===== src/rtl/booth_pkg.sv =====
// Shared constants and sizing helpers for the radix-4 Booth operand encoder.
package booth_pkg;

    // Triplet codes, ordered as (b[2i+1], b[2i], b[2i-1]).
    localparam logic [2:0] TRIP_Z0  = 3'b000;
    localparam logic [2:0] TRIP_P1A = 3'b001;
    localparam logic [2:0] TRIP_P1B = 3'b010;
    localparam logic [2:0] TRIP_P2  = 3'b011;
    localparam logic [2:0] TRIP_N2  = 3'b100;
    localparam logic [2:0] TRIP_N1A = 3'b101;
    localparam logic [2:0] TRIP_N1B = 3'b110;
    localparam logic [2:0] TRIP_Z1  = 3'b111;

    // Digit patterns, ordered as {neg, two, one}. A zero digit never carries neg.
    localparam logic [2:0] DIG_ZERO = 3'b000;
    localparam logic [2:0] DIG_POS1 = 3'b001;
    localparam logic [2:0] DIG_POS2 = 3'b010;
    localparam logic [2:0] DIG_NEG1 = 3'b101;
    localparam logic [2:0] DIG_NEG2 = 3'b110;

    // One extra digit beyond WIDTH/2 so unsigned operands with the MSB set still fit.
    function automatic int ndig(input int width);
        return width / 2 + 1;
    endfunction

    // Width of a counter that can hold 0..nd inclusive.
    function automatic int nz_w(input int nd);
        return $clog2(nd + 1);
    endfunction

endpackage


===== src/rtl/booth_r4_digit.sv =====
// Combinational decode of one Booth triplet into {one, two, neg} select lines.
module booth_r4_digit
    import booth_pkg::*;
(
    input  logic [2:0] trip_i,
    output logic       one_o,
    output logic       two_o,
    output logic       neg_o
);

    logic [2:0] pat;

    // Map the triplet onto its signed-magnitude digit pattern.
    always_comb begin
        pat = DIG_ZERO;
        case (trip_i)
            TRIP_Z0, TRIP_Z1:   pat = DIG_ZERO;
            TRIP_P1A, TRIP_P1B: pat = DIG_POS1;
            TRIP_P2:            pat = DIG_POS2;
            TRIP_N2:            pat = DIG_NEG2;
            TRIP_N1A, TRIP_N1B: pat = DIG_NEG1;
            default:            pat = DIG_ZERO;
        endcase
    end

    assign {neg_o, two_o, one_o} = pat;

endmodule


===== src/rtl/booth_r4_encoder_pipe.sv =====
// Two-stage valid/ready pipeline that Booth-encodes a multiplier operand into
// NDIG radix-4 digits and counts the nonzero ones. WIDTH must be even and >= 4.
module booth_r4_encoder_pipe
    import booth_pkg::*;
#(
    parameter int WIDTH = 16,
    parameter int TAG_W = 4,
    localparam int NDIG = ndig(WIDTH),
    localparam int NZW  = nz_w(NDIG)
) (
    input  logic             clk,
    input  logic             rst,
    input  logic             in_valid,
    output logic             in_ready,
    input  logic [WIDTH-1:0] in_data,
    input  logic             in_signed,
    input  logic [TAG_W-1:0] in_tag,
    output logic             out_valid,
    input  logic             out_ready,
    output logic [NDIG-1:0]  out_one,
    output logic [NDIG-1:0]  out_two,
    output logic [NDIG-1:0]  out_neg,
    output logic [NZW-1:0]   out_nz_cnt,
    output logic [TAG_W-1:0] out_tag
);

    // Stage 1: raw operand
    logic             s1_valid_q;
    logic [WIDTH-1:0] s1_data_q;
    logic             s1_signed_q;
    logic [TAG_W-1:0] s1_tag_q;

    // Stage 2: encoded digits
    logic             s2_valid_q;
    logic [NDIG-1:0]  s2_one_q;
    logic [NDIG-1:0]  s2_two_q;
    logic [NDIG-1:0]  s2_neg_q;
    logic [NZW-1:0]   s2_nz_q;
    logic [TAG_W-1:0] s2_tag_q;

    // Encoder results computed from stage 1
    logic [NDIG-1:0]  one_d;
    logic [NDIG-1:0]  two_d;
    logic [NDIG-1:0]  neg_d;
    logic [NZW-1:0]   nz_cnt_d;

    logic             s1_advance;
    logic             ext_msb;
    logic [WIDTH+2:0] ext_b;

    // S2 can take a new entry when it is empty or its current entry leaves this cycle.
    assign s1_advance = !s2_valid_q || out_ready;
    assign in_ready   = !s1_valid_q || s1_advance;

    // ext_b[j] holds b[j-1]: a zero below the LSB and two sign/zero bits above the MSB.
    assign ext_msb = s1_signed_q & s1_data_q[WIDTH-1];
    assign ext_b   = {ext_msb, ext_msb, s1_data_q, 1'b0};

    for (genvar gi = 0; gi < NDIG; gi++) begin : g_dig
        booth_r4_digit u_dig (
            .trip_i (ext_b[2*gi+2 -: 3]),
            .one_o  (one_d[gi]),
            .two_o  (two_d[gi]),
            .neg_o  (neg_d[gi])
        );
    end

    // Count digits with nonzero magnitude for partial-product row gating.
    always_comb begin
        nz_cnt_d = '0;
        for (int k = 0; k < NDIG; k++) begin
            nz_cnt_d = nz_cnt_d + NZW'(one_d[k] | two_d[k]);
        end
    end

    // Stage 1 capture: loads whenever it can accept, so a bubble propagates as invalid.
    always_ff @(posedge clk) begin
        if (rst) begin
            s1_valid_q  <= 1'b0;
            s1_data_q   <= '0;
            s1_signed_q <= 1'b0;
            s1_tag_q    <= '0;
        end else if (in_ready) begin
            s1_valid_q <= in_valid;
            if (in_valid) begin
                s1_data_q   <= in_data;
                s1_signed_q <= in_signed;
                s1_tag_q    <= in_tag;
            end
        end
    end

    // Stage 2 capture: holds while the downstream stalls, otherwise takes S1's result.
    always_ff @(posedge clk) begin
        if (rst) begin
            s2_valid_q <= 1'b0;
            s2_one_q   <= '0;
            s2_two_q   <= '0;
            s2_neg_q   <= '0;
            s2_nz_q    <= '0;
            s2_tag_q   <= '0;
        end else if (s1_advance) begin
            s2_valid_q <= s1_valid_q;
            if (s1_valid_q) begin
                s2_one_q <= one_d;
                s2_two_q <= two_d;
                s2_neg_q <= neg_d;
                s2_nz_q  <= nz_cnt_d;
                s2_tag_q <= s1_tag_q;
            end
        end
    end

    // Stale payload is masked so idle outputs always read zero.
    assign out_valid  = s2_valid_q;
    assign out_one    = s2_valid_q ? s2_one_q : '0;
    assign out_two    = s2_valid_q ? s2_two_q : '0;
    assign out_neg    = s2_valid_q ? s2_neg_q : '0;
    assign out_nz_cnt = s2_valid_q ? s2_nz_q  : '0;
    assign out_tag    = s2_valid_q ? s2_tag_q : '0;

endmodule


===== config.mk =====
export PLATFORM = ihp-sg13g2
export DESIGN_NAME = booth_r4_encoder_pipe
export DESIGN_NICKNAME = d
export VERILOG_FILES = /design/src/rtl/booth_pkg.sv /design/src/rtl/booth_r4_digit.sv /design/src/rtl/booth_r4_encoder_pipe.sv
export SDC_FILE = /design/constraint.sdc
export NUM_CORES = 1
export LEC_CHECK = 0
export BUFFER_PORTS_ARGS = -buffer_cell sg13g2_buf_2
export CORE_ASPECT_RATIO = 1.2
export CORE_MARGIN = 20
export CORE_UTILIZATION = 55
export CTS_CLUSTER_SIZE = 4
export DETAILED_ROUTE_END_ITERATION = 6
export PLACE_DENSITY = 0.82
export SETUP_SLACK_MARGIN = 0.1
export SYNTH_ARGS = -nofsm -noshare
export SYNTH_HDL_FRONTEND = slang
export SYNTH_HIERARCHICAL = 1
export SYNTH_SLANG_ARGS = --single-unit

===== constraint.sdc =====
create_clock -name clk -period 2.6 [get_ports clk]
set_clock_uncertainty 0.15 [all_clocks]
set_input_delay 0.13 -clock clk [delete_from_list [all_inputs] [get_ports clk]]
set_output_delay 0.13 -clock clk [all_outputs]
set_load 0.05 [all_outputs]

===== ihp-sg13g2_excerpts/config.mk =====
# Excerpt of ihp-sg13g2/config.mk
# A value set with ?= is a default, which the design's own settings replace.
export DONT_USE_CELLS += \
sg13g2_lgcp_1 \
sg13g2_sighold \
sg13g2_slgcp_1 \
sg13g2_dfrbp_2
export CORE_MARGIN ?= 17.5
export PLACE_DENSITY ?= 0.65
export MIN_ROUTING_LAYER    ?= Metal2
export MAX_ROUTING_LAYER    ?= Metal5

===== ihp-sg13g2_excerpts/tech.lef =====
# Excerpt of ihp-sg13g2/lef/sg13g2_tech.lef
LAYER Metal1
  TYPE ROUTING ;
  DIRECTION HORIZONTAL ;
  PITCH 0.42 ;
  WIDTH 0.16 ;
END Metal1
LAYER Metal2
  TYPE ROUTING ;
  DIRECTION VERTICAL ;
  PITCH 0.48 ;
  WIDTH 0.20 ;
END Metal2
LAYER Metal3
  TYPE ROUTING ;
  DIRECTION HORIZONTAL ;
  PITCH 0.42 ;
  WIDTH 0.20 ;
END Metal3
LAYER Metal4
  TYPE ROUTING ;
  DIRECTION VERTICAL ;
  PITCH 0.48 ;
  WIDTH 0.20 ;
END Metal4
LAYER Metal5
  TYPE ROUTING ;
  DIRECTION HORIZONTAL ;
  PITCH 0.42 ;
  WIDTH 0.20 ;
END Metal5
# Excerpt of ihp-sg13g2/lef/sg13g2_stdcell.lef
SITE CoreSite
  CLASS CORE ;
  SIZE 0.48 BY 3.78 ;
END CoreSite

===== ihp-sg13g2_excerpts/setRC.tcl =====
# Excerpt of ihp-sg13g2/setRC.tcl
# Resistance in kohm and capacitance in pF, per um of wire. Final timing uses extracted values instead.
set_layer_rc -layer Metal2 -resistance 2.53519E-03 -capacitance 1.69121E-04
set_layer_rc -layer Metal3 -resistance 1.54329E-03 -capacitance 1.82832E-04
set_layer_rc -layer Metal4 -resistance 6.31424E-04 -capacitance 1.66454E-04
set_layer_rc -layer Metal5 -resistance 6.84051E-04 -capacitance 8.57431E-05
set_wire_rc -signal -resistance 2.07259E-03 -capacitance 1.73072E-04
set_wire_rc -clock -resistance 2.48603E-03 -capacitance 1.44812E-04

===== ihp-sg13g2_excerpts/cells.lib =====
/* Excerpt of the cell library that the flow read, with its values unchanged. It holds, for a
   selection of cell families, the type with the most instances after synthesis (run 1). It also
   covers part of the worst setup path after synthesis (run 1). Delay tables are given for some arcs
   of that path, cut to the rows and columns near its slews and loads. Further tables are examples,
   with their first few index points only. Other cells, attributes and tables are omitted. */
/* ihp-sg13g2/lib/sg13g2_stdcell_typ_1p20V_25C.lib */
library (sg13g2_stdcell_typ_1p20V_25C) {
  delay_model : table_lookup;
  capacitive_load_unit (1,pf);
  leakage_power_unit : "1pW";
  time_unit : "1ns";
  voltage_unit : "1V";
  nom_temperature : 25;
  nom_voltage : 1.2;
  operating_conditions (sg13g2_stdcell_typ_1p20V_25C) {
    process : 1;
    temperature : 25;
    voltage : 1.2;
  }
  power_lut_template (POWER_7x7ds1) {
    variable_1 : input_transition_time;
    variable_2 : total_output_net_capacitance;
  }
  lu_table_template (TIMING_DELAY_7x7ds1) {
    variable_1 : input_net_transition;
    variable_2 : total_output_net_capacitance;
  }
  power_lut_template (passive_POWER_7x1ds1) {
    variable_1 : input_transition_time;
  }
  cell (sg13g2_a21oi_1) {
    area : 9.072;
    cell_leakage_power : 114.477;
    pin (Y) {
      direction : "output";
      function : "!((A1*A2)+B1)";
    }
    pin (A1) {
      direction : "input";
      capacitance : 0.00301392;
      rise_capacitance : 0.00298592;
      fall_capacitance : 0.00304192;
    }
    pin (A2) {
      direction : "input";
      capacitance : 0.00304949;
      rise_capacitance : 0.00309582;
      fall_capacitance : 0.00300316;
    }
    pin (B1) {
      direction : "input";
      capacitance : 0.00287829;
      rise_capacitance : 0.0029488;
      fall_capacitance : 0.00280779;
    }
  }
  cell (sg13g2_and4_1) {
    area : 14.5152;
    pin (X) {
      direction : "output";
      function : "(A*B*C*D)";
      timing () {
        related_pin : "B";
        timing_sense : positive_unate;
        timing_type : combinational;
        cell_rise (TIMING_DELAY_7x7ds1) {
          index_1 ("0.0186, 0.0966, 0.174");
          index_2 ("0.001, 0.0234, 0.039");
          values ( \
            "0.127583, 0.210797, 0.255763", \
            "0.157046, 0.240545, 0.285983", \
            "0.18056, 0.26552, 0.311143" \
          );
        }
      }
    }
    pin (A) {
      direction : "input";
      capacitance : 0.00236977;
      rise_capacitance : 0.0023564;
      fall_capacitance : 0.00238314;
    }
    pin (B) {
      direction : "input";
      capacitance : 0.00249579;
      rise_capacitance : 0.00253026;
      fall_capacitance : 0.00246131;
    }
    pin (C) {
      direction : "input";
      capacitance : 0.00249119;
      rise_capacitance : 0.00253497;
      fall_capacitance : 0.00244741;
    }
    pin (D) {
      direction : "input";
      capacitance : 0.00249915;
      rise_capacitance : 0.00255237;
      fall_capacitance : 0.00244592;
    }
  }
  cell (sg13g2_dfrbpq_1) {
    area : 48.9888;
    cell_leakage_power : 510.516;
    pin (Q) {
      direction : "output";
      function : "IQ";
      timing () {
        related_pin : "CLK";
        timing_sense : non_unate;
        timing_type : rising_edge;
        cell_rise (TIMING_DELAY_7x7ds1) {
          index_1 ("0.0186, 0.0966");
          index_2 ("0.0234, 0.039");
          values ( \
            "0.221556, 0.264872", \
            "0.259702, 0.303134" \
          );
        }
      }
    }
    pin (CLK) {
      direction : "input";
      capacitance : 0.00276968;
      rise_capacitance : 0.00296935;
      fall_capacitance : 0.00253673;
      internal_power () {
        rise_power (passive_POWER_7x1ds1) {
          index_1 ("0.0186, 0.0966, 0.174");
          values ( \
            "0.0110468, 0.0106605, 0.0106869" \
          );
        }
      }
    }
    pin (D) {
      direction : "input";
      capacitance : 0.00141962;
      rise_capacitance : 0.00140953;
      fall_capacitance : 0.00142972;
    }
    pin (RESET_B) {
      direction : "input";
      capacitance : 0.00508666;
      rise_capacitance : 0.00509659;
      fall_capacitance : 0.00507838;
    }
    ff (IQ,IQN) {
      clear : "RESET_B'";
      clocked_on : "CLK";
      next_state : "D";
    }
  }
  cell (sg13g2_nand2_1) {
    area : 7.2576;
    cell_leakage_power : 81.2456;
    pin (Y) {
      direction : "output";
      function : "!(A*B)";
      internal_power () {
        related_pin : "B";
        rise_power (POWER_7x7ds1) {
          index_1 ("0.0186, 0.0966");
          index_2 ("0.001, 0.0234, 0.039");
          values ( \
            "0.00191815, 0.00206323, 0.00203896", \
            "0.00176814, 0.00192937, 0.00193448" \
          );
        }
      }
    }
    pin (A) {
      direction : "input";
      capacitance : 0.00288593;
      rise_capacitance : 0.00292764;
      fall_capacitance : 0.00284422;
    }
    pin (B) {
      direction : "input";
      capacitance : 0.00297812;
      rise_capacitance : 0.00309603;
      fall_capacitance : 0.0028602;
    }
  }
  cell (sg13g2_nor4_2) {
    area : 21.7728;
    pin (Y) {
      direction : "output";
      function : "!(A+B+C+D)";
      timing () {
        related_pin : "A";
        timing_sense : negative_unate;
        timing_type : combinational;
        cell_rise (TIMING_DELAY_7x7ds1) {
          index_1 ("0.0186, 0.0966, 0.174");
          index_2 ("0.001, 0.0468, 0.078");
          values ( \
            "0.111204, 0.386114, 0.570494", \
            "0.13666, 0.41212, 0.597162", \
            "0.153314, 0.431654, 0.616906" \
          );
        }
      }
    }
    pin (A) {
      direction : "input";
      capacitance : 0.00575888;
      rise_capacitance : 0.00569235;
      fall_capacitance : 0.0058254;
    }
    pin (B) {
      direction : "input";
      capacitance : 0.00571716;
      rise_capacitance : 0.00569981;
      fall_capacitance : 0.0057345;
    }
    pin (C) {
      direction : "input";
      capacitance : 0.00567206;
      rise_capacitance : 0.00570015;
      fall_capacitance : 0.00564397;
    }
    pin (D) {
      direction : "input";
      capacitance : 0.00553397;
      rise_capacitance : 0.00571868;
      fall_capacitance : 0.00534926;
    }
  }
  cell (sg13g2_o21ai_1) {
    area : 9.072;
    pin (Y) {
      direction : "output";
      function : "!((A1+A2)*B1)";
      timing () {
        related_pin : "A2";
        timing_sense : negative_unate;
        timing_type : combinational;
        cell_fall (TIMING_DELAY_7x7ds1) {
          index_1 ("0.0186, 0.0966");
          index_2 ("0.001, 0.0234, 0.039");
          values ( \
            "0.0393224, 0.133673, 0.19786", \
            "0.0625656, 0.168741, 0.233757" \
          );
        }
      }
    }
    pin (A1) {
      direction : "input";
      capacitance : 0.00337155;
      rise_capacitance : 0.00346418;
      fall_capacitance : 0.00327892;
    }
    pin (A2) {
      direction : "input";
      capacitance : 0.0033406;
      rise_capacitance : 0.00352754;
      fall_capacitance : 0.00315366;
    }
    pin (B1) {
      direction : "input";
      capacitance : 0.00320963;
      rise_capacitance : 0.00329962;
      fall_capacitance : 0.00311964;
    }
  }
  cell (sg13g2_or3_1) {
    area : 12.7008;
    pin (X) {
      direction : "output";
      function : "(A+B+C)";
      timing () {
        related_pin : "A";
        timing_sense : positive_unate;
        timing_type : combinational;
        cell_rise (TIMING_DELAY_7x7ds1) {
          index_1 ("0.0186, 0.0966, 0.174");
          index_2 ("0.001, 0.0234, 0.039");
          values ( \
            "0.0645564, 0.132197, 0.175907", \
            "0.105442, 0.173477, 0.217147", \
            "0.133239, 0.202366, 0.245998" \
          );
        }
      }
    }
    pin (A) {
      direction : "input";
      capacitance : 0.00259423;
      rise_capacitance : 0.00260481;
      fall_capacitance : 0.00258366;
    }
    pin (B) {
      direction : "input";
      capacitance : 0.00252763;
      rise_capacitance : 0.00256438;
      fall_capacitance : 0.00249088;
    }
    pin (C) {
      direction : "input";
      capacitance : 0.00240308;
      rise_capacitance : 0.00249939;
      fall_capacitance : 0.00230678;
    }
  }
}

After elaboration in Yosys (flattened, before gate mapping):

Memories as Yosys holds them, arrays and structs flattened. A register that Yosys moved wholly into a read port is not among the register bits.
Cells that the tools add are included.

* add/subtract/negate cells: 8
* multiplexer cells: 21
* bitwise logic cells: 10
* reduce and logical (&&, ||, !) cells: 6

Operators by type and width (count)
* 2-to-1 mux 3 bit: 16
* 2-to-1 mux 9 bit: 3
* adder 4 x 1 -> 4 bit: 5
* bitwise OR 1 bit: 9
* 2-to-1 mux 4 bit: 2
* adder 3 x 1 -> 4 bit: 1
* AND reduction 2 bit: 2
* adder 2 x 1 -> 3 bit: 1
* adder 1 x 1 -> 2 bit: 1
* zero test 1 bit: 2
* logical OR 1 bit: 2
* AND 1 bit: 1

* bits in registers: 58
* ROM bits: 216
* input port bits: 25
* logic and storage cells: 64
* memories kept: 9

Memories
* (no name shown): depth 8, width 3, read ports 1, clocked after Yosys merged registers in 1, write ports 0, line booth_r4_digit.sv:16 `case (trip_i)`
* (no name shown): depth 8, width 3, read ports 1, clocked after Yosys merged registers in 1, write ports 0, line booth_r4_digit.sv:16
* (no name shown): depth 8, width 3, read ports 1, clocked after Yosys merged registers in 1, write ports 0, line booth_r4_digit.sv:16
* (no name shown): depth 8, width 3, read ports 1, clocked after Yosys merged registers in 1, write ports 0, line booth_r4_digit.sv:16
* (no name shown): depth 8, width 3, read ports 1, clocked after Yosys merged registers in 1, write ports 0, line booth_r4_digit.sv:16
* (no name shown): depth 8, width 3, read ports 1, clocked after Yosys merged registers in 1, write ports 0, line booth_r4_digit.sv:16
* +3 memories

Logic depth before layout (Yosys ltp):

Gate-level depths: netlist (run 1).

* word-level depth: 9
* mapped depth: 11
* depth with buffers taken out: 11

Cells and area by module:

Netlist (run 1), hierarchy kept.

By module, submodules not included
* booth_r4_encoder_pipe: times used 1, cells an instance 348, area an instance 5305.3 um^2, seq. area each 2841.4 um^2
* booth_r4_digit: times used 9, cells an instance 6, area an instance 59.9 um^2, seq. area each 0.0 um^2

Least setup slack after synthesis (run 1):

Ideal clock, no wire load.

* path kind: reg-to-reg
* start point: register s1_data_q[15]
* end point: register s2_nz_q[1]
* data arrival time: 1.586 ns
* slack: 0.748 ns
* stages on the path, launching flop included: 12
* buffers on the path: 0
* period minus slack after synthesis: 1.852 ns
* cell sequence: dfrbpq_1 > and2_1 > nand2b_1 > o21ai_1 > nor4_2 > nor4_1 > mux2_2 > o21ai_1 > and4_1 > xnor2_1 > nor4_1 > or3_1

* cells in the longest elaborated chain, start to end: 4

RTL lines
* from (decl): line booth_r4_encoder_pipe.sv:29 `logic [WIDTH-1:0] s1_data_q;`
* from (signal assigned): line booth_r4_encoder_pipe.sv:86 `s1_data_q <= in_data;`
* AND 1 bit: line booth_r4_encoder_pipe.sv:56 `assign ext_msb = s1_signed_q & s1_data_q[WIDTH-1];`
* named net ext_msb: line booth_r4_encoder_pipe.sv:48 `logic ext_msb;`
* memory read (8 x 3 bit)
* named net two_d[8]: line booth_r4_encoder_pipe.sv:43 `logic [NDIG-1:0] two_d;`
* bitwise OR 1 bit: line booth_r4_encoder_pipe.sv:72 `nz_cnt_d = nz_cnt_d + NZW'(one_d[k] | two_d[k]);`
* adder 4 x 1 -> 4 bit: line booth_r4_encoder_pipe.sv:72
* to (signal assigned): line booth_r4_encoder_pipe.sv:108 `s2_nz_q <= nz_cnt_d;`
* to (decl): line booth_r4_encoder_pipe.sv:38 `logic [NZW-1:0] s2_nz_q;`

The timed path passes the listed nets, and every way through them passes these cells.
A chain may end at the register's enable or synchronous reset.

Worst setup path after layout (run 1):

* start point: register s1_signed_q
* end point: register s2_nz_q[1]

* cells in the longest elaborated chain, start to end: 4

RTL lines
* from (decl): line booth_r4_encoder_pipe.sv:30 `logic s1_signed_q;`
* from (signal assigned): line booth_r4_encoder_pipe.sv:87 `s1_signed_q <= in_signed;`
* AND 1 bit: line booth_r4_encoder_pipe.sv:56
* named net ext_msb: line booth_r4_encoder_pipe.sv:48
* memory read (8 x 3 bit)
* named net two_d[8]: line booth_r4_encoder_pipe.sv:43
* bitwise OR 1 bit: line booth_r4_encoder_pipe.sv:72
* adder 4 x 1 -> 4 bit: line booth_r4_encoder_pipe.sv:72

The timed path passes the listed nets, and every way through them passes these cells.

Cells and area after synthesis (run 1), for the excerpt's cell types:

Cells by type
* nand2_1: count 109, total area 791.1 um^2
* a21oi_1: count 68, total area 616.9 um^2
* dfrbpq_1: count 58, total area 2841.4 um^2
* o21ai_1: count 13, total area 117.9 um^2
* or3_1: count 3, total area 38.1 um^2
* nor4_2: count 1, total area 21.8 um^2
* and4_1: count 1, total area 14.5 um^2
* types not in the excerpt (19): count 149, total area 1402.5 um^2
* total: count 402, total area 5844.2 um^2

Slew, load and delay along the worst setup path after synthesis (run 1):

Ideal clock, no wire load.

* path kind: reg-to-reg
* launch clock arrival: 0.0000 ns

Arc by arc
* dfrbpq_1: pins CLK to Q, edges rise to rise, input transition 0.0000 ns, load capacitance 0.0292 pF, arc delay 0.2286 ns
* and2_1: pins B to X, edges rise to rise, input transition 0.1264 ns, load capacitance 0.0220 pF, arc delay 0.1755 ns
* nand2b_1: pins A_N to Y, edges rise to rise, input transition 0.1005 ns, load capacitance 0.0035 pF, arc delay 0.0940 ns
* o21ai_1: pins A2 to Y, edges rise to fall, input transition 0.0400 ns, load capacitance 0.0117 pF, arc delay 0.0925 ns
* nor4_2: pins A to Y, edges fall to rise, input transition 0.0963 ns, load capacitance 0.0113 pF, arc delay 0.1985 ns
* nor4_1: pins D to Y, edges rise to fall, input transition 0.1609 ns, load capacitance 0.0027 pF, arc delay 0.0694 ns
* mux2_2: pins A0 to X, edges fall to fall, input transition 0.0496 ns, load capacitance 0.0032 pF, arc delay 0.1347 ns
* o21ai_1: pins A2 to Y, edges fall to rise, input transition 0.0373 ns, load capacitance 0.0051 pF, arc delay 0.0948 ns
* and4_1: pins B to X, edges rise to rise, input transition 0.0892 ns, load capacitance 0.0051 pF, arc delay 0.1695 ns
* xnor2_1: pins B to Y, edges rise to fall, input transition 0.0474 ns, load capacitance 0.0080 pF, arc delay 0.0822 ns
* nor4_1: pins C to Y, edges fall to rise, input transition 0.0753 ns, load capacitance 0.0026 pF, arc delay 0.1342 ns
* or3_1: pins A to X, edges rise to rise, input transition 0.1118 ns, load capacitance 0.0014 pF, arc delay 0.1122 ns

* data arrival time: 1.5862 ns
* data required time: 2.3338 ns
* slack: 0.7476 ns

==> impl_metrics.yaml, run 1 <==
status:
  status: "finished with violations"
  violations: "fanout limit"
placed_design:
  dp_cells: 531
  gp_congestion: 0.504
  io_buffer_count: 61
  hpwlAfterDp_um: 8790
  postPlaceCellArea_sq_mm: 0.00689
timing:
  setup_viol: 0
  rsz0062_at_grt: "false"
  fmax_ghz: 0.517
  worst_slew_pin_slew_ps: 252
  relSlewSlack_pct: 89.9
  finalHoldViolCount: 0
  tns_ps: 0
  fin_hold_ws_ps: 146
  drv_slew: 0
  final.min_clock_period_ps: 1930
  fin_crit_sh_pct: 74.3
  drv_fanout: 1
global_route:
  overflow: 0
  grt_start_max_net_pins: 17
  grt_usage_pct: 8.17
  grt_pass1_wl_um: 18500
  first_global_vias: 3000
  antenna_found_initial: 0
critical_path:
  slowest_delay_ps: 230
  worstSetupEndpointType: "register"
  reg2reg_from: "s1_signed_q"
  path_cells: "and2_1 -> nand2b_1 -> o21ai_1 -> nor4_2 -> nor4_1 -> mux2_2 -> o21ai_1 -> and4_1 -> xnor2_1 -> nor4_1 -> or3_1"
  critPathKind: "register to register"
  required_ps: 2660
  cp_slowest_cell: "nor4_2"
  cp_max_fo: 7
  cp-start-kind: "register"
  crit_start: "s1_signed_q"
  cp.arrival_ps: 2000
route:
  dr.pass1.iters: 4
  drtAntennaViolNets: 0
  drt_iter0_markers: 171
  routedWlPerCell_um: 19.9
  drc: 0
  vias_per_cell: 5.19
  vias: 3020
  routed_wl_um: 11600
floorplan:
  die_area_sq_mm: 0.0205
  coreArea_sq_mm: 0.0103
  fp.dieW_um: 134
  initial_utilization_pct: 57.0
  row_count: 29
  io_pins: 62
  taps: 0
  die_h_um: 153
pwr:
  powerDensity_mw_per_mm2: 293
  worst_ir_drop_vdd_uv: 3880
  p_leak_uw: 0.204
cells_and_area:
  nFillCells: 466
  syn_to_final_growth_pct: 33.0
  final_cell_mix: "nand2_1 (109), a21oi_1 (68), buf_2 (62), dfrbpq_1 (58), tiehi (58)"
  drive_gt1_share_pct: 14.6
  finalInstanceArea_sq_mm: 0.00777
  final_common_cell: "nand2_1"
  stdcell_count: 582
  num-nets-final: 603
  antenna-diode-count: 0
logic_synthesis:
  ys_types: 26
  synth_top_area_share_pct: 48.6
  syn_inst: 402
  netlist_area_sq_mm: 0.00584
  yosysTopAreaCell: "dfrbpq_1"
  ys_seq_elements: 58
  syn_area_per_cell_sq_um: 14.5
  synth_warnings: 12
  yosys-top-cells-area: "dfrbpq_1 (49%), nand2_1 (14%), a21oi_1 (11%)"
  yosysSeqAreaShare_pct: 48.6
clocking:
  htree_num_levels: 4
  clk_latency_ps: 330
  cts_resized: 0
  cts-root-buf: "buf_4"
  clkSlewWorstSetupHoldPaths_ps: 30
  clock_sinks: 58
  cts_tree: "done"
  cts_setup_buffers: 0
  cts_buffers: 17
  cts_max_path_buffers: 2
worst_hold_path:
  hold_class: "register to register"
  worstHoldStart: "s2_neg_q[7]"
job:
  maxCapViolations: 0
## layout make-up
cell class	count	area, sq um	share of cell area [%]
Sequential cell	58	2840	36.5
Multi-Input combinational cell	306	2750	35.4
Timing Repair Buffer	120	1240	15.9
Tie cell	62	450	5.79
Clock buffer	17	392	5.04
Inverter	13	70.8	0.910
Clock inverter	6	32.7	0.420
## per-stage QoR
step	total power, uW	worst slack [ps]	utilization [%]
3_3_place_gp	1530	769	67.2
2_1_floorplan	1480	748	-
5_1_grt	2370	541	75.8
6_report	2280	667	75.8
3_5_place_dp	1540	681	67.2
4_1_cts	2290	672	75.8
## Yosys cell counts (all sizes together)
library cell / instances
nand2: 109
a21oi: 69
dfrbpq: 58
and2: 42
buf: 23
nor2: 15
inv: 13
o21ai: 13
nand2b: 11
xor2: 10
nand3b: 9
xnor2: 8
or2: 4
nor3: 3
nor4: 3
or3: 3
and3: 2
nor2b: 2
and4: 1
mux2: 1
nand4: 1
tiehi: 1
tielo: 1
## flip-flops by register name (all words and copies together) (netlist names)
name / count
s2_nz_q: 4
s1_signed_q: 1
s2_one_q: 9
s1_data_q: 16
out_valid: 1
s2_tag_q: 4
s2_two_q: 9
s1_tag_q: 4
s2_neg_q: 9
s1_valid_q: 1
## layer usage
layer	part of all wire, %	wire, um	GRT usage, %
Metal5	0.22	25	0
Metal2	57	6590	23.2
Metal4	5.0	582	0.114
Metal3	38	4360	10.8
## worst paths after layout
check,endpoint,cells after the start,slack [ps]
worst min-delay path,s2_neg_q[7],2,150
worst max register to register,s2_nz_q[1],11,670
worst max-delay path,s2_nz_q[1],11,670
worst min register to register,s2_neg_q[7],2,150
## where the power goes
part           internal, uW  total [uW]  switching (uW)
Sequential             1260        1280            22.0
Clock                   469         727             258
Combinational           123         274             151
Total                  1850        2280             430
## logic make-up (layout without fill, tap and decap cells)
family          after synthesis  after routing  synth area share [%]
compound gates               82             82                  12.8
other cells                   2             62                 0.248
mux                           1              1                 0.342
xor+xnor                     18             18                  4.47
flops                        58             58                  48.6
simple gates                205            205                  29.4
buf+inv                      36            156                  4.07
## what timing repair did
item / in CTS / in global routing
hold endpoints to repair: 41 / 0
endpoints found under the setup margin: 0 / 0
hold buffers: 28 / 0
## critical path: cells and delay by family, from the launching register on
kind	cells	cell delay, ps
compound gates	2	220
flops	1	190
simple gates	7	1010
xor+xnor	1	100
mux	1	140
(Power assumes the default switching activity.)
==> inputs of run 2 (changes only) <==
==> constraint.sdc (replaced) <==
create_clock -name clk -period 1.8 [get_ports clk]
set_clock_uncertainty 0.15 [all_clocks]
set_input_delay 0.09 -clock clk [delete_from_list [all_inputs] [get_ports clk]]
set_output_delay 0.09 -clock clk [all_outputs]
set_load 0.05 [all_outputs]
==> run 2 against run 1 <==
Compared with the run above:
- the run ends with fanout limit, setup timing unresolved
- non-clock buffer count is 32 higher
- utilization is 3.3 points higher
- largest cell class unchanged
- sequential power is 45% higher
- power is 50% higher
- critical endpoint unchanged
- via count rose by 9.5%
- maximum frequency increased by 2.7%
- critical path depth increased by 1
==> impl_metrics.yaml, run 2 (synthesized netlist as in run 1, its figures left out) <==
status:
  status: "finished with violations"
  violations: "fanout limit, setup timing"
timing:
  rsz0062_at_grt: "true"
  relSlewSlack_pct: 91.9
  tns_ps: -204
  fin_crit_sh_pct: 104
  setup_viol: 3
  fmax_ghz: 0.532
  fin_hold_ws_ps: 146
  drv_slew: 0
  finalHoldViolCount: 0
  setup_ws_ps: -80.8
  drv_fanout: 1
  worst_slew_pin_slew_ps: 202
  final.min_clock_period_ps: 1880
worst_hold_path:
  hold_class: "register to register"
  holdPathStages: 2
  hold_path_end: "s2_neg_q[1]"
  worstHoldStart: "s2_neg_q[1]"
route:
  vias_per_cell: 5.31
  drtAntennaViolNets: 0
  routed_wl_um: 13000
  drc: 0
  dr.pass1.iters: 4
  vias: 3306
  routedWlPerCell_um: 20.8
  drt_iter0_markers: 225
critical_path:
  required_ps: 1860
  worst_r2r_path_depth: 12
  cp_max_fo: 6
  slowest_delay_ps: 180
  cp.arrival_ps: 1940
  cp.buffers_inverters: 1
  cp-start-kind: "register"
  worstSetupEndpointType: "register"
  cp_slowest_cell: "dfrbpq_1"
  reg2reg_slack_ps: -80
  reg2reg_from: "s1_signed_q"
  crit_cells: 12
  critPathTopFamily: "simple AND/OR/NAND/NOR gates"
  r2r_end: "s2_nz_q[1]"
  path_cells: "and2_2 -> nand2b_1 -> o21ai_1 -> buf_1 -> nor4_2 -> nor4_1 -> mux2_2 -> o21ai_1 -> and4_1 -> xnor2_1 -> nor4_1 -> or3_1"
  critPathKind: "register to register"
clocking:
  cts-root-buf: "buf_4"
  clock_sinks: 58
  cts_max_path_buffers: 2
  clk_latency_ps: 330
  cts_buffers: 17
  htree_num_levels: 4
  cts_tree: "done"
  clkSlewWorstSetupHoldPaths_ps: 30
global_route:
  grt_start_max_net_pins: 17
  top_usage_layer: "Metal2"
  grt_usage_pct: 9.12
  use_metal4_pct: 0.136
  grt.metal2_usage_pct: 26.7
  antenna_found_initial: 0
  use_metal3_pct: 11.5
  overflow: 0
  first_global_vias: 3195
  grt_pass1_wl_um: 20700
floorplan:
  taps: 0
  die_h_um: 153
  row_count: 29
  io_pins: 62
  coreArea_sq_mm: 0.0103
  initial_utilization_pct: 57.0
  fp.dieW_um: 134
  die_area_sq_mm: 0.0205
pwr:
  worst_ir_drop_vdd_uv: 5890
  p_leak_uw: 0.188
  powerDensity_mw_per_mm2: 422
cells_and_area:
  top_register: "s1_data_q"
  largest_reg_flops: 16
  num-nets-final: 635
  drive_gt1_share_pct: 16.4
  antenna-diode-count: 0
  final_cell_mix: "nand2_1 (108), buf_2 (69), a21oi_1 (68), buf_1 (64), tiehi (58)"
  syn_to_final_growth_pct: 38.8
  final_common_cell: "nand2_1"
placed_design:
  gp_congestion: 0.520
  io_buffer_count: 61
  place_ws_ps: -33.1
  hpwlAfterDp_um: 9260
job:
  maxCapViolations: 0
## run 2: cell type report
type,instances,area (sq um)
fill,442,2150
inverter,13,70.8
clock buffer,26,457
multi-input combinational,306,2770
timing repair buffer,152,1480
sequential,58,2850
tie,62,450
clock inverter,6,32.7
## run 2: worst max-delay path by stage
stage | startpoint | to | slack, ps
2_1_floorplan | s1_data_q[15] | s2_nz_q[2] | 90
3_3_place_gp | s1_data_q[1] | s2_nz_q[2] | 50
3_5_place_dp | s1_data_q[1] | s2_nz_q[1] | -30
4_1_cts | s1_signed_q | s2_nz_q[1] | 10
5_1_grt | s1_signed_q | s2_nz_q[1] | -180
6_report | s1_signed_q | s2_nz_q[1] | -80
## run 2: worst reg2reg max path: cells and delay by family (launching register included)
family	cells	stage delay [ps]
AO/OA/AOI/OAI	2	200
XOR/XNOR	1	90
buffers and inverters	1	110
flip-flops	1	180
multiplexers	1	140
AND/OR/NAND/NOR	7	880
## run 2: report_power, final
group          internal (uW)  switching, uW
clock network            734            393
logic                    200            244
registers               1820           28.9
## run 2: per-layer routing
| metal | wire (um) | part of all wire, % |
|---|---|---|
| Metal5 | 29 | 0.22 |
| Metal4 | 651 | 5.0 |
| Metal2 | 7620 | 59 |
| Metal3 | 4680 | 36 |
## run 2: through the flow
step / power, uW / cells / util [%] / area, sq um
floorplan: 2130 / 462 / - / 6280
global placement: 2220 / 544 / 68.2 / 6990
detailed placement: 2230 / 544 / 68.2 / 6990
CTS: 3420 / 619 / 78.6 / 8060
global route: 3550 / 623 / 79.0 / 8110
finish: 3420 / 623 / 79.0 / 8110
## run 2: what timing repair did
action	4_1_cts	5_1_grt
setup buffers	15	4
hold buffers	28	0
hold endpoints to repair	37	0
endpoints found under the setup margin	3	13
gates resized for setup	5	8
pin swaps	5	6
==> inputs of run 3 (changes only) <==
--- a/config.mk
+++ b/config.mk
@@ -8,12 +8,11 @@
 export BUFFER_PORTS_ARGS = -buffer_cell sg13g2_buf_2
 export CORE_ASPECT_RATIO = 1.2
 export CORE_MARGIN = 20
-export CORE_UTILIZATION = 55
+export CORE_UTILIZATION = 56
 export CTS_CLUSTER_SIZE = 4
 export DETAILED_ROUTE_END_ITERATION = 6
-export PLACE_DENSITY = 0.82
+export PLACE_DENSITY = 0.81
 export SETUP_SLACK_MARGIN = 0.1
 export SYNTH_ARGS = -nofsm -noshare
 export SYNTH_HDL_FRONTEND = slang
-export SYNTH_HIERARCHICAL = 1
 export SYNTH_SLANG_ARGS = --single-unit
==> run 3 against run 2 <==
Compared with the run above:
- the run ends with fanout limit unresolved
- worst hold slack got worse by 13 ps
- highest routed layer is now Metal4
- maximum frequency rose by 14%
- count of clock-buffer cells in the layout rose by 6
- utilization fell by 3.3 points
- critical path type unchanged
==> impl_metrics.yaml, run 3 <==
status:
  status: "finished with violations"
  violations: "fanout limit"
logic_synthesis:
  yosysSeqAreaShare_pct: 57.9
  synth_comb_area_leader: "simple AND/OR/NAND/NOR gates"
  ys_seq_elements: 80
  syn_inst: 401
  synth.area.mux_share_pct: 1.10
  synth_simple_gate_area_share_pct: 24.4
  yosys-top-cells-area: "dfrbpq_1 (58%), nand2_1 (12%), a21oi_1 (7.2%)"
  ys_types: 33
  synth_warnings: 1
  synth_compound_area_share_pct: 9.59
  netlist_area_sq_mm: 0.00677
  syn_area_per_cell_sq_um: 16.9
  synth_flop_cell: "dfrbpq_1"
  yosysTopAreaCell: "dfrbpq_1"
  synth_xor_area_share_pct: 3.43
  synth_top_area_share_pct: 57.9
  synth_top_cells_by_count: "nand2_1 (114), dfrbpq_1 (80), a21oi_1 (54)"
  post-synth-top-count-cell: "nand2_1"
critical_path:
  cp-start-kind: "register"
  worst_r2r_path_depth: 8
  r2r_end: "s2_nz_q[1]"
  worstSetupEndpointType: "register"
  reg2reg_slack_ps: 150
  required_ps: 1870
  critPathKind: "register to register"
  reg2reg_from: "g_dig[3].u_dig.pat[1]"
  cp_max_fo: 5
  cp.arrival_ps: 1720
global_route:
  grt_pass1_wl_um: 19400
  overflow: 0
  first_global_vias: 3054
  grt_start_max_net_pins: 17
  grt_usage_pct: 7.71
  antenna_found_initial: 0
route:
  drtAntennaViolNets: 0
  vias: 3060
  drt_iter0_markers: 129
  routedWlPerCell_um: 20.2
  routed_wl_um: 12300
  routed-wl-metal4_um: 294
  dr.pass1.iters: 4
  wl_metal3_um: 4690
  vias_per_cell: 5.02
  drc: 0
  wirelength_metal2_um: 7320
clocking:
  cts_tree: "done"
  clk_latency_ps: 340
  htree_num_levels: 4
  cts-root-buf: "buf_4"
  clock_sinks: 80
  cts_max_path_buffers: 2
  clkSlewWorstSetupHoldPaths_ps: 30
  cts_buffers: 17
timing:
  worst_slew_pin_slew_ps: 253
  tns_ps: 0
  drv_fanout: 1
  relSlewSlack_pct: 89.9
  setup_viol: 0
  fmax_ghz: 0.608
  drv_slew: 0
  fin_crit_sh_pct: 91.4
  rsz0062_at_grt: "true"
  final.min_clock_period_ps: 1650
  finalHoldViolCount: 0
pwr:
  p_clk_share_pct: 29.2
  p_switching_uw: 748
  p_sw_share_pct: 17.7
  seq_power_share_pct: 60.7
  powerDensity_mw_per_mm2: 475
  p_int_uw: 3470
  p_leak_uw: 0.230
  worst_ir_drop_vdd_uv: 6150
  comb_power_share_pct: 10.1
cells_and_area:
  num-nets-final: 622
  largest_reg_flops: 24
  syn_to_final_growth_pct: 30.9
  finalInstanceArea_sq_mm: 0.00887
  nFillCells: 519
  final_cell_mix: "nand2_1 (114), tiehi (80), dfrbpq_1 (79), buf_2 (61), a21oi_1 (54)"
  final_common_cell: "nand2_1"
  stdcell_count: 610
  drive_gt1_share_pct: 15.1
  fin_util_pct: 75.8
  antenna-diode-count: 0
placed_design:
  gp_congestion: 0.506
  io_buffer_count: 59
  dp_cells: 547
  hpwlAfterDp_um: 9270
  postPlaceCellArea_sq_mm: 0.00791
floorplan:
  initial_utilization_pct: 57.9
  row_count: 31
  die_h_um: 160
  fp.dieW_um: 140
  io_pins: 62
  die_area_sq_mm: 0.0225
  taps: 0
  coreArea_sq_mm: 0.0117
worst_hold_path:
  hold_path_end: "s2_neg_q[4]"
  worstHoldStart: "g_dig[4].u_dig.pat[2]"
  holdPathStages: 2
  hold_class: "register to register"
job:
  maxCapViolations: 0
[run 3: layout make-up]
cell class                 instances  area, sq um  area share [%]
clock buffer                      32          501            5.65
inverter                           7         38.1           0.430
multi-input combinational        290         2610            29.4
sequential                        80         3920            44.2
tie                               82          595            6.71
timing repair buffer             119         1200            13.5
[run 3: what timing repair did]
action | in CTS | in global routing
resized for setup | 0 | 3
endpoints found under the setup margin | 0 | 11
hold buffers | 25 | 0
setup buffers | 0 | 6
endpoints found under the hold margin | 48 | 0
[run 3: routing by layer]
metal | vias to the layer above | share of wire [%] | global-route usage [%]
Metal1 | 1689 | - | -
Metal2 | 1306 | 60 | 21.8
Metal3 | 65 | 38 | 10.3
Metal4 | 0 | 2.4 | 0.103
Metal5 | - | 0 | 0
[run 3: stage by stage]
stage	power [uW]	worst slack (ps)	hold WS, ps
detailed placement	2940	143	110
global route	4350	90.5	147
global placement	2920	231	111
floorplan	2850	156	43.3
finish	4220	154	134
CTS	4200	113	127
[run 3: worst max-delay path by stage]
stage	start	end	slack [ps]	cells after the start
after floorplan	out_valid	g_dig[2].u_dig.pat[1]	160	10
after global placement	s1_data_q[15]	s2_nz_q[2]	230	8
after detailed placement	s1_data_q[15]	s2_nz_q[2]	140	8
after CTS	out_valid	out_two[7]	110	6
after global routing	g_dig[3].u_dig.pat[0]	s2_nz_q[1]	90	8
final	g_dig[3].u_dig.pat[1]	s2_nz_q[1]	150	8
[run 3: worst max-delay path, cell delays in order, from the launching register on]
cell,delay (ps)
dfrbpq_1,190
nor2_2,90
xnor2_1,150
xnor2_1,230
or3_1,160
nand4_1,120
xor2_1,180
and4_1,190
or3_1,80
[run 3: cell families (layout without fill, tap and decap cells)]
group	after synthesis	after routing
AOI/OAI and AO/OA	69	69
xor gates and xnor gates	16	16
buffers and inverters	29	158
DFF	80	80
muxes	4	4
other	2	82
and+or+nand+nor	201	201
[run 3: power by group through the flow]
stage | Combinational [uW] | Clock [uW] | Sequential, uW
2_1_floorplan | 275 | 0 | 2570
3_5_place_dp | 355 | 0 | 2580
3_3_place_gp | 339 | 0 | 2580
4_1_cts | 388 | 1250 | 2560
5_1_grt | 467 | 1330 | 2560
6_report | 426 | 1230 | 2560
